===== src/rtl/psc_link_pkg.sv =====
// Framing constants and receiver FSM states shared by both ends of the PSC trigger link.
// Defaults: 50 clocks per bit, 8 data bits, trigger code 8'hA5.
package psc_link_pkg;

    localparam int unsigned    PSC_CLKS_PER_BIT = 50;
    localparam int unsigned    PSC_DATA_BITS    = 8;
    localparam logic [7:0]     PSC_TRIGGER_CODE = 8'hA5;

    typedef enum logic [2:0] {
        ST_IDLE      = 3'd0,
        ST_START     = 3'd1,
        ST_DATA      = 3'd2,
        ST_STOP      = 3'd3,
        ST_WAIT_IDLE = 3'd4
    } psc_state_e;

endpackage


===== src/rtl/psc_sync2.sv =====
// Two-flop synchroniser for the asynchronous PSC line.
// Both flops reset to 1, the idle level of the line.
module psc_sync2 (
    input  logic clk,
    input  logic reset,
    input  logic d,
    output logic q
);

    logic s1_d, s1_q;
    logic s2_d, s2_q;

    always_comb begin
        s1_d = d;
        s2_d = s1_q;
    end

    always_ff @(posedge clk) begin
        if (reset) begin
            s1_q <= 1'b1;
            s2_q <= 1'b1;
        end else begin
            s1_q <= s1_d;
            s2_q <= s2_d;
        end
    end

    assign q = s2_q;

endmodule


===== src/rtl/psc_trigger_rx.sv =====
// PSC trigger link receiver: decodes start/data/stop frames from the serial line into
// a registered code, a trigger pulse on TRIGGER_CODE, a trigger counter and a frame-error pulse.
module psc_trigger_rx
    import psc_link_pkg::*;
#(
    parameter int unsigned            CLKS_PER_BIT = PSC_CLKS_PER_BIT,
    parameter int unsigned            DATA_BITS    = PSC_DATA_BITS,
    parameter logic [DATA_BITS-1:0]   TRIGGER_CODE = DATA_BITS'(PSC_TRIGGER_CODE),
    parameter int unsigned            CNT_WIDTH    = 16
) (
    input  logic                   clk,
    input  logic                   reset,
    input  logic                   psc_input,
    output logic                   trig_out,
    output logic                   code_valid,
    output logic [DATA_BITS-1:0]   code_out,
    output logic                   frame_error,
    output logic [CNT_WIDTH-1:0]   trig_count
);

    localparam int unsigned CW = $clog2(CLKS_PER_BIT);
    localparam int unsigned BW = $clog2(DATA_BITS + 1);
    localparam logic [CW-1:0] HALF_M1 = CW'(CLKS_PER_BIT / 2 - 1);
    localparam logic [CW-1:0] FULL_M1 = CW'(CLKS_PER_BIT - 1);
    localparam logic [BW-1:0] LAST_BIT = BW'(DATA_BITS - 1);

    logic                 line_s;
    logic                 prev_d, prev_q;
    psc_state_e           state_d, state_q;
    logic [CW-1:0]        cyc_d, cyc_q;
    logic [BW-1:0]        bit_d, bit_q;
    logic [DATA_BITS-1:0] payload_d, payload_q;
    logic                 trig_d, trig_q;
    logic                 valid_d, valid_q;
    logic [DATA_BITS-1:0] code_d, code_q;
    logic                 ferr_d, ferr_q;
    logic [CNT_WIDTH-1:0] count_d, count_q;
    logic                 sample_s;
    logic                 stop_hit_s;

    psc_sync2 u_sync (
        .clk   (clk),
        .reset (reset),
        .d     (psc_input),
        .q     (line_s)
    );

    always_ff @(posedge clk) begin
        if (reset) begin
            state_q <= ST_IDLE;
        end else begin
            state_q <= state_d;
        end
    end

    // Returning to IDLE at mid stop bit leaves half a cell to catch a back-to-back start edge.
    always_comb begin
        state_d = state_q;
        case (state_q)
            ST_IDLE:      if (prev_q && !line_s) state_d = ST_START;
            ST_START:     if (cyc_q == HALF_M1) state_d = line_s ? ST_IDLE : ST_DATA;
            ST_DATA:      if ((cyc_q == FULL_M1) && (bit_q == LAST_BIT)) state_d = ST_STOP;
            ST_STOP:      if (cyc_q == FULL_M1) state_d = line_s ? ST_IDLE : ST_WAIT_IDLE;
            ST_WAIT_IDLE: if (line_s) state_d = ST_IDLE;
            default:      state_d = ST_IDLE;
        endcase
    end

    always_comb begin
        prev_d     = line_s;
        sample_s   = (state_q == ST_DATA) && (cyc_q == FULL_M1);
        stop_hit_s = (state_q == ST_STOP) && (cyc_q == FULL_M1);

        if ((state_d != state_q) || (state_q == ST_IDLE) || (state_q == ST_WAIT_IDLE)) begin
            cyc_d = '0;
        end else if (cyc_q == FULL_M1) begin
            cyc_d = '0;
        end else begin
            cyc_d = cyc_q + CW'(1);
        end

        if (state_d != state_q) begin
            bit_d = '0;
        end else if (sample_s) begin
            bit_d = bit_q + BW'(1);
        end else begin
            bit_d = bit_q;
        end

        payload_d = sample_s ? {line_s, payload_q[DATA_BITS-1:1]} : payload_q;

        valid_d = stop_hit_s && line_s;
        ferr_d  = stop_hit_s && !line_s;
        trig_d  = valid_d && (payload_q == TRIGGER_CODE);
        code_d  = valid_d ? payload_q : code_q;
        count_d = trig_d ? count_q + CNT_WIDTH'(1) : count_q;
    end

    always_ff @(posedge clk) begin
        if (reset) begin
            prev_q    <= 1'b1;
            cyc_q     <= '0;
            bit_q     <= '0;
            payload_q <= '0;
            trig_q    <= 1'b0;
            valid_q   <= 1'b0;
            code_q    <= '0;
            ferr_q    <= 1'b0;
            count_q   <= '0;
        end else begin
            prev_q    <= prev_d;
            cyc_q     <= cyc_d;
            bit_q     <= bit_d;
            payload_q <= payload_d;
            trig_q    <= trig_d;
            valid_q   <= valid_d;
            code_q    <= code_d;
            ferr_q    <= ferr_d;
            count_q   <= count_d;
        end
    end

    assign trig_out    = trig_q;
    assign code_valid  = valid_q;
    assign code_out    = code_q;
    assign frame_error = ferr_q;
    assign trig_count  = count_q;

endmodule


===== config.mk =====
export PLATFORM = asap7
export DESIGN_NAME = psc_trigger_rx
export DESIGN_NICKNAME = d
export VERILOG_FILES = /design/src/rtl/psc_link_pkg.sv /design/src/rtl/psc_sync2.sv /design/src/rtl/psc_trigger_rx.sv
export SDC_FILE = /design/constraint.sdc
export NUM_CORES = 1
export LEC_CHECK = 0
export ABC_AREA = 1
export BUFFER_PORTS_ARGS = -buffer_cell BUFx2_ASAP7_75t_R
export CORE_MARGIN = 1
export CORE_UTILIZATION = 61
export CORNER = TC
export CTS_BUF_LIST = BUFx4_ASAP7_75t_R
export CTS_CLUSTER_SIZE = 10
export DETAILED_ROUTE_END_ITERATION = 6
export PLACE_DENSITY = 0.83
export SLEW_MARGIN = 20
export SYNTH_ARGS = -nofsm -noshare
export SYNTH_HDL_FRONTEND = slang
export SYNTH_SLANG_ARGS = --single-unit

===== constraint.sdc =====
# times in ps, capacitances in fF
create_clock -name clk -period 370 [get_ports clk]
set_input_delay 18.5 -clock clk [delete_from_list [all_inputs] [get_ports clk]]
set_output_delay 18.5 -clock clk [all_outputs]
set_load 1 [all_outputs]

==> metrics.yaml, run 1 <==
detailed_routing:
  routed_wl_um: 593
  viasPerCell: 6.19
  m3WireLength_um: 293
  drtIter0Drc: 43
  drtAntennaViolNets: 0
  vias: 2518
  m4_length_um: 46
  wl_m2_um: 233
  highest_layer: "M5"
  drc: 0
  drt_first_pass_iters: 3
  wl_per_cell_um: 1.46
clock_tree:
  cts_buffers: 5
  clk_path_buf_depth: 2
  insertion_delay_ps: 59
  cts_tree: "done"
  htree_levels: 2
  cts.root.buffer_cell: "BUFx4"
  clk_pin_slew_ps: 30
  postCtsSetupRepairBufs: 0
  clock-sinks: 51
timing:
  layout_min_cycle_time_ps: 316
  max_freq_mhz: 3160
  slew_violations: 0
  finalClockSkew_ps: 4.44
  hold_viol: 0
  finalSetupTns_ps: 0
  period_share_pct: 85.4
  worst-slew-pin-transition_ps: 104
  rsz0062_at_grt: "false"
  setup_viol: 0
  maxSlewHeadroom_pct: 67.6
power_and_ir_drop:
  peakVddDrop_v: 0.00236
  p_int_uw: 194
  pwr-share-clk_pct: 32.3
  p_leak_uw: 0.0418
  power_switching_uw: 63.6
  seqPwrFrac_pct: 63.4
  p_per_area_nw_per_um2: 5850
  p_sw_share_pct: 24.7
  p_comb_share_pct: 4.3
die:
  initial_core_util_pct: 63.4
  rows: 29
  die-area_um2: 101
  core_area_um2: 62.6
  die_x_um: 10.1
  die-height_um: 10.1
  io_pins: 30
yosys:
  syn_inst: 314
  synth_seq_area_share_pct: 37.5
  syn_avg_cell_area_um2: 0.126
  synth_cell_type_count: 27
  ys_warn_count: 1
  synth_seq_cells: 51
  syn-num-nets: 317
  synth_area_um2: 39.7
grt:
  overflow: 0
  grt_first_pass_wirelength_mm: 1.03
  grt_usage_pct: 7.80
  grt_pass1_vias: 2483
  grt_max_degree: 20
worst_setup_path:
  cp-end-kind: "register"
  setup.worst_path.start: "state_q[2]"
  arrival_ps: 369
  reg2reg_depth: 10
  crit_end: "trig_count[9]"
  worstPathMaxFanout: 19
  r2r-end: "trig_count[9]"
  cp_data_required_time_ps: 423
  critPathKind: "register to register"
  critPathLaunchType: "register"
  r2r-start: "state_q[2]"
  regToRegSetupSlack_ps: 54
place:
  gp_congestion: 0.539
  dpl.hpwl_um: 453
  portBuffers: 29
final_layout:
  drive_gt1_share_pct: 33.2
  syn_to_final_growth_pct: 11.0
  fill_cells: 319
  ff_latch_area_um2: 14.9
  diodes: 0
  multi_input_area_um2: 21.6
  final_util_pct: 70.4
  nets: 351
status:
  status: "finished, final reports clean"
worst_hold_path:
  holdCritPathClass: "input port to register"
  hold_depth: 4
run:
  max_cap_violations: 0
flip-flops by register name, indices dropped and copies added (netlist names):
| name | cells |
|---|---|
| bit_q | 4 |
| frame_error | 1 |
| state_q | 3 |
| code_valid | 1 |
| payload_q | 8 |
| u_sync.q | 1 |
| prev_q | 1 |
| trig_out | 1 |
| code_out | 8 |
| cyc_q | 6 |
| trig_count | 16 |
| u_sync.s1_q | 1 |
layout make-up:
class                           instances  area share, %
Sequential cell                        51           33.8
Clock buffer                            5           1.16
Clock inverter                          3          0.563
Inverter                               56           5.83
Multi-Input combinational cell        200           49.1
Tap cell                               58           3.84
Timing Repair Buffer                   34           5.70
power groups by stage:
| stage | Combinational, uW | Clock [uW] | Sequential [uW] |
|---|---|---|---|
| 2_1_floorplan | 9.46 | 0 | 170 |
| 3_3_place_gp | 10.5 | 0 | 171 |
| 3_5_place_dp | 10.5 | 0 | 171 |
| 4_1_cts | 11.0 | 84.4 | 163 |
| 5_1_grt | 11.5 | 88.7 | 163 |
| 6_report | 11.1 | 83.2 | 163 |
worst max-delay path, stage by stage (launching register included):
cell      delay [ps]
DFFHQNx1          70
INVx2             23
NOR2x2            17
NAND2x2           18
INVx2             16
NAND2x2           19
NOR2x2            16
NAND2x2           50
INVx3             40
NAND2x1           26
AOI21x1           12
routing by layer:
layer,up-vias,track usage (%)
M6,0,0
M2,1322,16.8
M7,-,0
M5,0,2.79
M1,1057,-
M4,24,2.51
M3,115,15.8
stage by stage:
stage / hold WS, ps / area, um2 / std cells / worst slack [ps] / total power (uW)
2_1_floorplan: 28.6 / 39.7 / 314 / 94.9 / 180
3_3_place_gp: 44.9 / 43.1 / 396 / 67.1 / 181
3_5_place_dp: 45.5 / 43.1 / 396 / 61.7 / 181
4_1_cts: 10.8 / 44.0 / 407 / 54.9 / 259
5_1_grt: 9.33 / 44.0 / 407 / 39.5 / 264
6_report: 11.6 / 44.0 / 407 / 54.0 / 258
cell families after synthesis:
kind of cell              after synthesis  share of synthesized area [%]
and+or+nand+nor                       116                           29.6
buffers and inverters                  63                           7.94
xor gates and xnor gates               15                           6.07
DFF                                    51                           37.5
AOI/OAI and AO/OA                      69                           18.9
worst min path at each step:
stage,from,to,slack (ps)
final,psc_input,u_sync.s1_q,12
after global routing,psc_input,u_sync.s1_q,9
after CTS,psc_input,u_sync.s1_q,11
after detailed placement,psc_input,u_sync.s1_q,45
after global placement,psc_input,u_sync.s1_q,45
after floorplan,psc_input,u_sync.s1_q,29
cells in the mapped netlist (all sizes together):
cell    instances  share of area, %
XNOR2           1              0.40
AOI21          23               6.8
INV            56               6.5
NAND2          38               9.1
AO32            1              0.29
AOI211          1              0.44
AO21            5               1.1
OA21           32               8.2
OR3             2              0.44
OR4             3              0.77
OAI21           7               2.1
OR2             1              0.22
DFFHQN         51                38
NAND3           3               1.2
AND4            4               1.0
NOR2           33               7.6
AND3           11               2.4
NOR3           10               4.4
AND2           11               2.4
XOR2           14               5.7
BUF             7               1.5
layout by cell type (no fill, tap or decap), types with 3 or more instances in the layout:
master,Yosys,routed
AOI21x1,23,23
OR4x1,3,3
BUFx4,0,5
AND2x2,11,11
AND4x1,4,4
OA21x2,32,32
XOR2x2,14,14
NOR3x1,9,9
NAND2x1,33,33
OAI21x1,7,7
AO21x1,5,5
NOR2x1,31,31
INVx2,6,7
NAND3x1,3,3
INVx1,49,49
DFFHQNx1,51,51
BUFx2,6,32
NAND2x2,5,5
AND3x1,11,11
what timing repair did:
item | CTS | global route
resized for setup | 0 | 0
hold buffers | 3 | 0
endpoints found under the hold margin | 2 | 0
Note: power is estimated with default switching activity, not from simulation.
==> inputs of run 2 (changes only) <==
REMOVE_ABC_BUFFERS = 1   (was not set)
==> metrics.yaml, run 2 (synthesis gave the netlist of run 1 again) <==
detailed_routing:
  viasPerCell: 6.10  # -1.4%
  drtIter0Drc: 27  # -37%
  routed_wl_um: 560  # -5.6%
  wl_per_cell_um: 1.38  # -5.3%
  drt_first_pass_iters: 4  # +1
  vias: 2476  # -1.7%
  drtAntennaViolNets: 0  # unchanged
  drc: 0  # unchanged
die:
  die-area_um2: 101  # unchanged
  io_pins: 30  # unchanged
  initial_core_util_pct: 63.4  # unchanged
  die_x_um: 10.1  # unchanged
  rows: 29  # unchanged
  core_area_um2: 62.6  # unchanged
  die-height_um: 10.1  # unchanged
timing:
  setup_viol: 0  # unchanged
  worst-slew-pin-transition_ps: 102  # -1.25 ps
  period_share_pct: 86.1  # +0.67 points
  slew_violations: 0  # unchanged
  rsz0062_at_grt: "false"
  max_freq_mhz: 3140  # -0.77%
  finalClockSkew_ps: 4.35  # -0.0848 ps
  hold_viol: 0  # unchanged
  fin_ws_ps: 51.6  # -2.46 ps
  finalSetupTns_ps: 0  # unchanged
  layout_min_cycle_time_ps: 318  # +2.46 ps
  maxSlewHeadroom_pct: 68.0  # +0.39 points
final_layout:
  final_util_pct: 70.2  # -0.12 points
  drive_gt1_share_pct: 33.0  # -0.19 points
  layout_commonest_cell: "DFFHQNx1"
  largest_reg_flops: 16  # unchanged
  layout_common_cells: "DFFHQNx1, INVx1, NAND2x1, OA21x2"
  ff_latch_area_um2: 14.9  # unchanged
  fill_cells: 351  # +10%
  multi_input_area_um2: 21.6  # unchanged
  syn_to_final_growth_pct: 10.8
  nets: 350  # -0.28%
  diodes: 0  # unchanged
worst_setup_path:
  critPathLaunchType: "register"
  arrival_ps: 371  # +2 ps
  critPathKind: "register to register"
  cp_data_required_time_ps: 423  # about the same
  cp-end-kind: "register"
  worstPathMaxFanout: 19  # unchanged
grt:
  grt_max_degree: 20  # unchanged
  grt_pass1_vias: 2374  # -4.4%
  overflow: 0  # unchanged
  grt_usage_pct: 7.28  # -0.52 points
  grt_first_pass_wirelength_um: 977  # -5.1%
power_and_ir_drop:
  p_per_area_nw_per_um2: 5880  # +0.44%
  p_leak_uw: 0.0417  # -0.18%
  peakVddDrop_v: 0.00184  # -22%
clock_tree:
  htree_levels: 2  # unchanged
  cts_buffers: 5  # unchanged
  clk_pin_slew_ps: 29  # -2 ps
  cts_tree: "done"
  cts.root.buffer_cell: "BUFx4"
  insertion_delay_ps: 59  # about the same
  clock-sinks: 51  # unchanged
  cts-resized-gates: 0  # unchanged
  clk_path_buf_depth: 2  # unchanged
worst_hold_path:
  holdCritPathClass: "input port to register"
status:
  status: "finished, final reports clean"
place:
  dpl.hpwl_um: 421  # -6.9%
  portBuffers: 29  # unchanged
  gp_congestion: 0.498  # -7.6%
  place_ws_ps: 56.6  # -5.10 ps
run:
  max_cap_violations: 0  # unchanged
[run 2: report_power, final]
part | internal, uW | switching (uW) | total (uW)
Sequential | 162 | 0.834 | 163
Clock | 31.7 | 52.4 | 84.1
Combinational | 2.90 | 7.88 | 10.8
Total | 197 | 61.2 | 258
[run 2: repair_timing]
item | in CTS | in global routing
endpoints found under the hold margin | 1 | 0
setup buffers | 0 | 0
hold buffers | 2 | 0
[run 2: worst max-delay path, stage by stage (launching register included)]
cell and delay (ps):
DFFHQNx1 76, INVx1 31, NAND2x2 24, INVx2 15, NAND2x2 19, NOR2x2 16
NAND2x2 50, INVx3 41, NAND2x1 25, AOI21x1 12
[run 2: routing by layer]
layer,up-vias,part of all wire [%],wire length (um),global-route usage (%)
M1,1055,-,-,-
M2,1318,41,227,15.4
M3,82,49,275,15.1
M4,21,7.3,41,2.51
M5,0,2.7,15,2.24
M6,0,0,0,0
M7,-,0,0,0
[run 2: final cells by class]
type / instances / area share [%]
well taps: 58 / 3.85
inverters: 56 / 5.84
multi-input cells: 200 / 49.2
flip-flops and latches: 51 / 33.8
repair buffers: 33 / 5.54
clock inverters: 2 / 0.332
clock buffers: 6 / 1.39
[run 2: final timing paths]
path	start	to	slack (ps)	cells after the start
setup / recovery	state_q[0]	trig_count[9]	52	9
hold / removal	reset	trig_count[12]	1	2
setup reg to reg	state_q[0]	trig_count[9]	52	9
hold reg to reg	u_sync.s1_q	u_sync.q	46	1
[run 2: per-stage QoR]
step           cells  power, uW  area, um2  hold slack (ps)
2_1_floorplan    307        178       39.1             13.2
3_3_place_gp     396        181       43.1             44.9
3_5_place_dp     396        181       43.1             45.1
4_1_cts          406        259       44.0             1.88
5_1_grt          406        264       44.0             3.52
6_report         406        258       44.0             1.31
==> inputs of run 3 (changes only) <==
GPL_TIMING_DRIVEN = 0   (was not set)
==> metrics.yaml, run 3 (synthesis gave the netlist of run 1 again) <==
status:
  status: "finished, final reports clean"
detailed_routing:
  vias: 2445  # -1.3%
  drtIter0Drc: 29  # +7.4%
  routed_wl_um: 553  # -1.3%
  drt_first_pass_iters: 3  # -1
  drc: 0  # unchanged
  viasPerCell: 6.05  # -0.76%
  drtAntennaViolNets: 0  # unchanged
  wl_per_cell_um: 1.37  # -0.76%
final_layout:
  layoutNonFillerInstCount: 404  # -0.49%
  syn_to_final_growth_pct: 10.3
  layout_common_cells: "DFFHQNx1, INVx1, NAND2x1, OA21x2"
  layout_commonest_cell: "DFFHQNx1"
  largest_reg_flops: 16  # unchanged
  nets: 348  # -0.57%
  drive_gt1_share_pct: 32.7  # -0.39 points
  diodes: 0  # unchanged
die:
  io_pins: 30  # unchanged
  core_area_um2: 62.6  # unchanged
  initial_core_util_pct: 63.4  # unchanged
  die-area_um2: 101  # unchanged
  die-height_um: 10.1  # unchanged
  die_x_um: 10.1  # unchanged
  rows: 29  # unchanged
timing:
  rsz0062_at_grt: "false"
  max_freq_mhz: 2820  # -10%
  hold_viol: 0  # unchanged
  finalSetupTns_ps: 0  # unchanged
  period_share_pct: 95.7  # +9.7 points
  setup_viol: 0  # unchanged
  worst-slew-pin-transition_ps: 179  # +76.6 ps
  slew_violations: 0  # unchanged
  finalClockSkew_ps: 3.98  # -0.374 ps
  maxSlewHeadroom_pct: 44.1  # -24 points
  hold_slack_ps: 0.337  # -0.971 ps
  layout_min_cycle_time_ps: 354  # +35.8 ps
clock_tree:
  cts_buffers: 5  # unchanged
  cts_tree: "done"
  postCtsSetupRepairBufs: 0  # unchanged
  clk_path_buf_depth: 2  # unchanged
  cts.root.buffer_cell: "BUFx4"
  htree_levels: 2  # unchanged
  clk_pin_slew_ps: 29  # about the same
  insertion_delay_ps: 59  # about the same
  clock-sinks: 51  # unchanged
place:
  dpl.hpwl_um: 414  # -1.6%
  post-place-cells: 394  # -0.51%
  gp_congestion: 0.499  # +0.22%
  portBuffers: 29  # unchanged
worst_setup_path:
  crit_path_top_delay_cell: "DFFHQNx1"
  arrival_ps: 409  # +37 ps
  critPathLaunchType: "register"
  worstPathMaxFanout: 19  # unchanged
  critPathKind: "register to register"
  path_cells: "INVx2 -> NAND2x2 -> NOR3x2 -> NAND2x2 -> NOR2x2 -> NAND2x2 -> INVx3 -> NAND2x1 -> AOI21x1"
  critPathBufInv: 2  # -1
  cp_data_required_time_ps: 425  # +2 ps
  cp_slowest_stage_delay_ps: 73  # -3 ps
  cpLargestDelayFamily: "simple AND/OR/NAND/NOR gates"
  setup.worst_path.start: "cyc_q[0]"
  cp-end-kind: "register"
  regToRegSetupSlack_ps: 16  # -36 ps
  cp_common_cell: "NAND2x2"
  r2r-start: "cyc_q[0]"
run:
  max_cap_violations: 0  # unchanged
worst_hold_path:
  min_from: "reset"
  holdCritPathClass: "input port to register"
grt:
  grt_max_degree: 26  # +30%
  grt_pass1_vias: 2349  # -1.1%
  grt_usage_pct: 7.25  # -0.032 points
  overflow: 0  # unchanged
  grt_first_pass_wirelength_um: 959  # -1.8%
power_and_ir_drop:
  peakVddDrop_v: 0.00188  # +2.2%
  p_leak_uw: 0.0414  # -0.85%
  p_per_area_nw_per_um2: 5850  # -0.48%
  finalPower_uw: 256  # -0.94%
-- run 3: report_power, final --
part           leakage (uW)  switching [uW]  internal, uW  total [uW]
clock network      0.000819            51.3          30.8        82.1
registers            0.0112           0.825           163         163
logic                0.0294            7.69          2.70        10.4
-- run 3: cell type report --
cell class,instances,area (um2)
timing repair buffer,31,2.26
sequential,51,14.9
clock buffer,6,0.612
tap,58,1.69
multi-input combinational,200,21.6
fill,318,18.8
inverter,56,2.57
clock inverter,2,0.117
-- run 3: worst register-to-register path, delay by kind of cell (launching register included) --
kind / cells / stage delay (ps)
simple gates: 6 / 197
flops: 1 / 73
buf+inv: 2 / 69
compound gates: 1 / 12
-- run 3: layer usage --
layer	track usage (%)	wire length (um)	vias up
M7	0	0	-
M6	0	0	0
M5	2.54	17	0
M4	2.88	42	20
M3	14.7	278	76
M2	15.2	214	1298
M1	-	-	1051
-- run 3: through the flow --
stage | util [%] | setup WS (ps) | instance area (um2)
after floorplan | - | 61.0 | 39.1
after global placement | 68.5 | 24.9 | 42.9
after detailed placement | 68.5 | 20.7 | 42.9
after CTS | 69.9 | 16.9 | 43.8
after global routing | 69.9 | 3.60 | 43.8
final | 69.9 | 15.7 | 43.8
-- run 3: final timing paths --
kind         depth (start not counted)             end
max                                  9   trig_count[6]
min                                  2  trig_count[12]
max reg2reg                          9   trig_count[6]
min reg2reg                          1        u_sync.q
-- run 3: what timing repair did --
item                      in CTS  in global routing
hold buffers                   2                  0
resized for setup              0                  0
hold endpoints to repair       1                  0
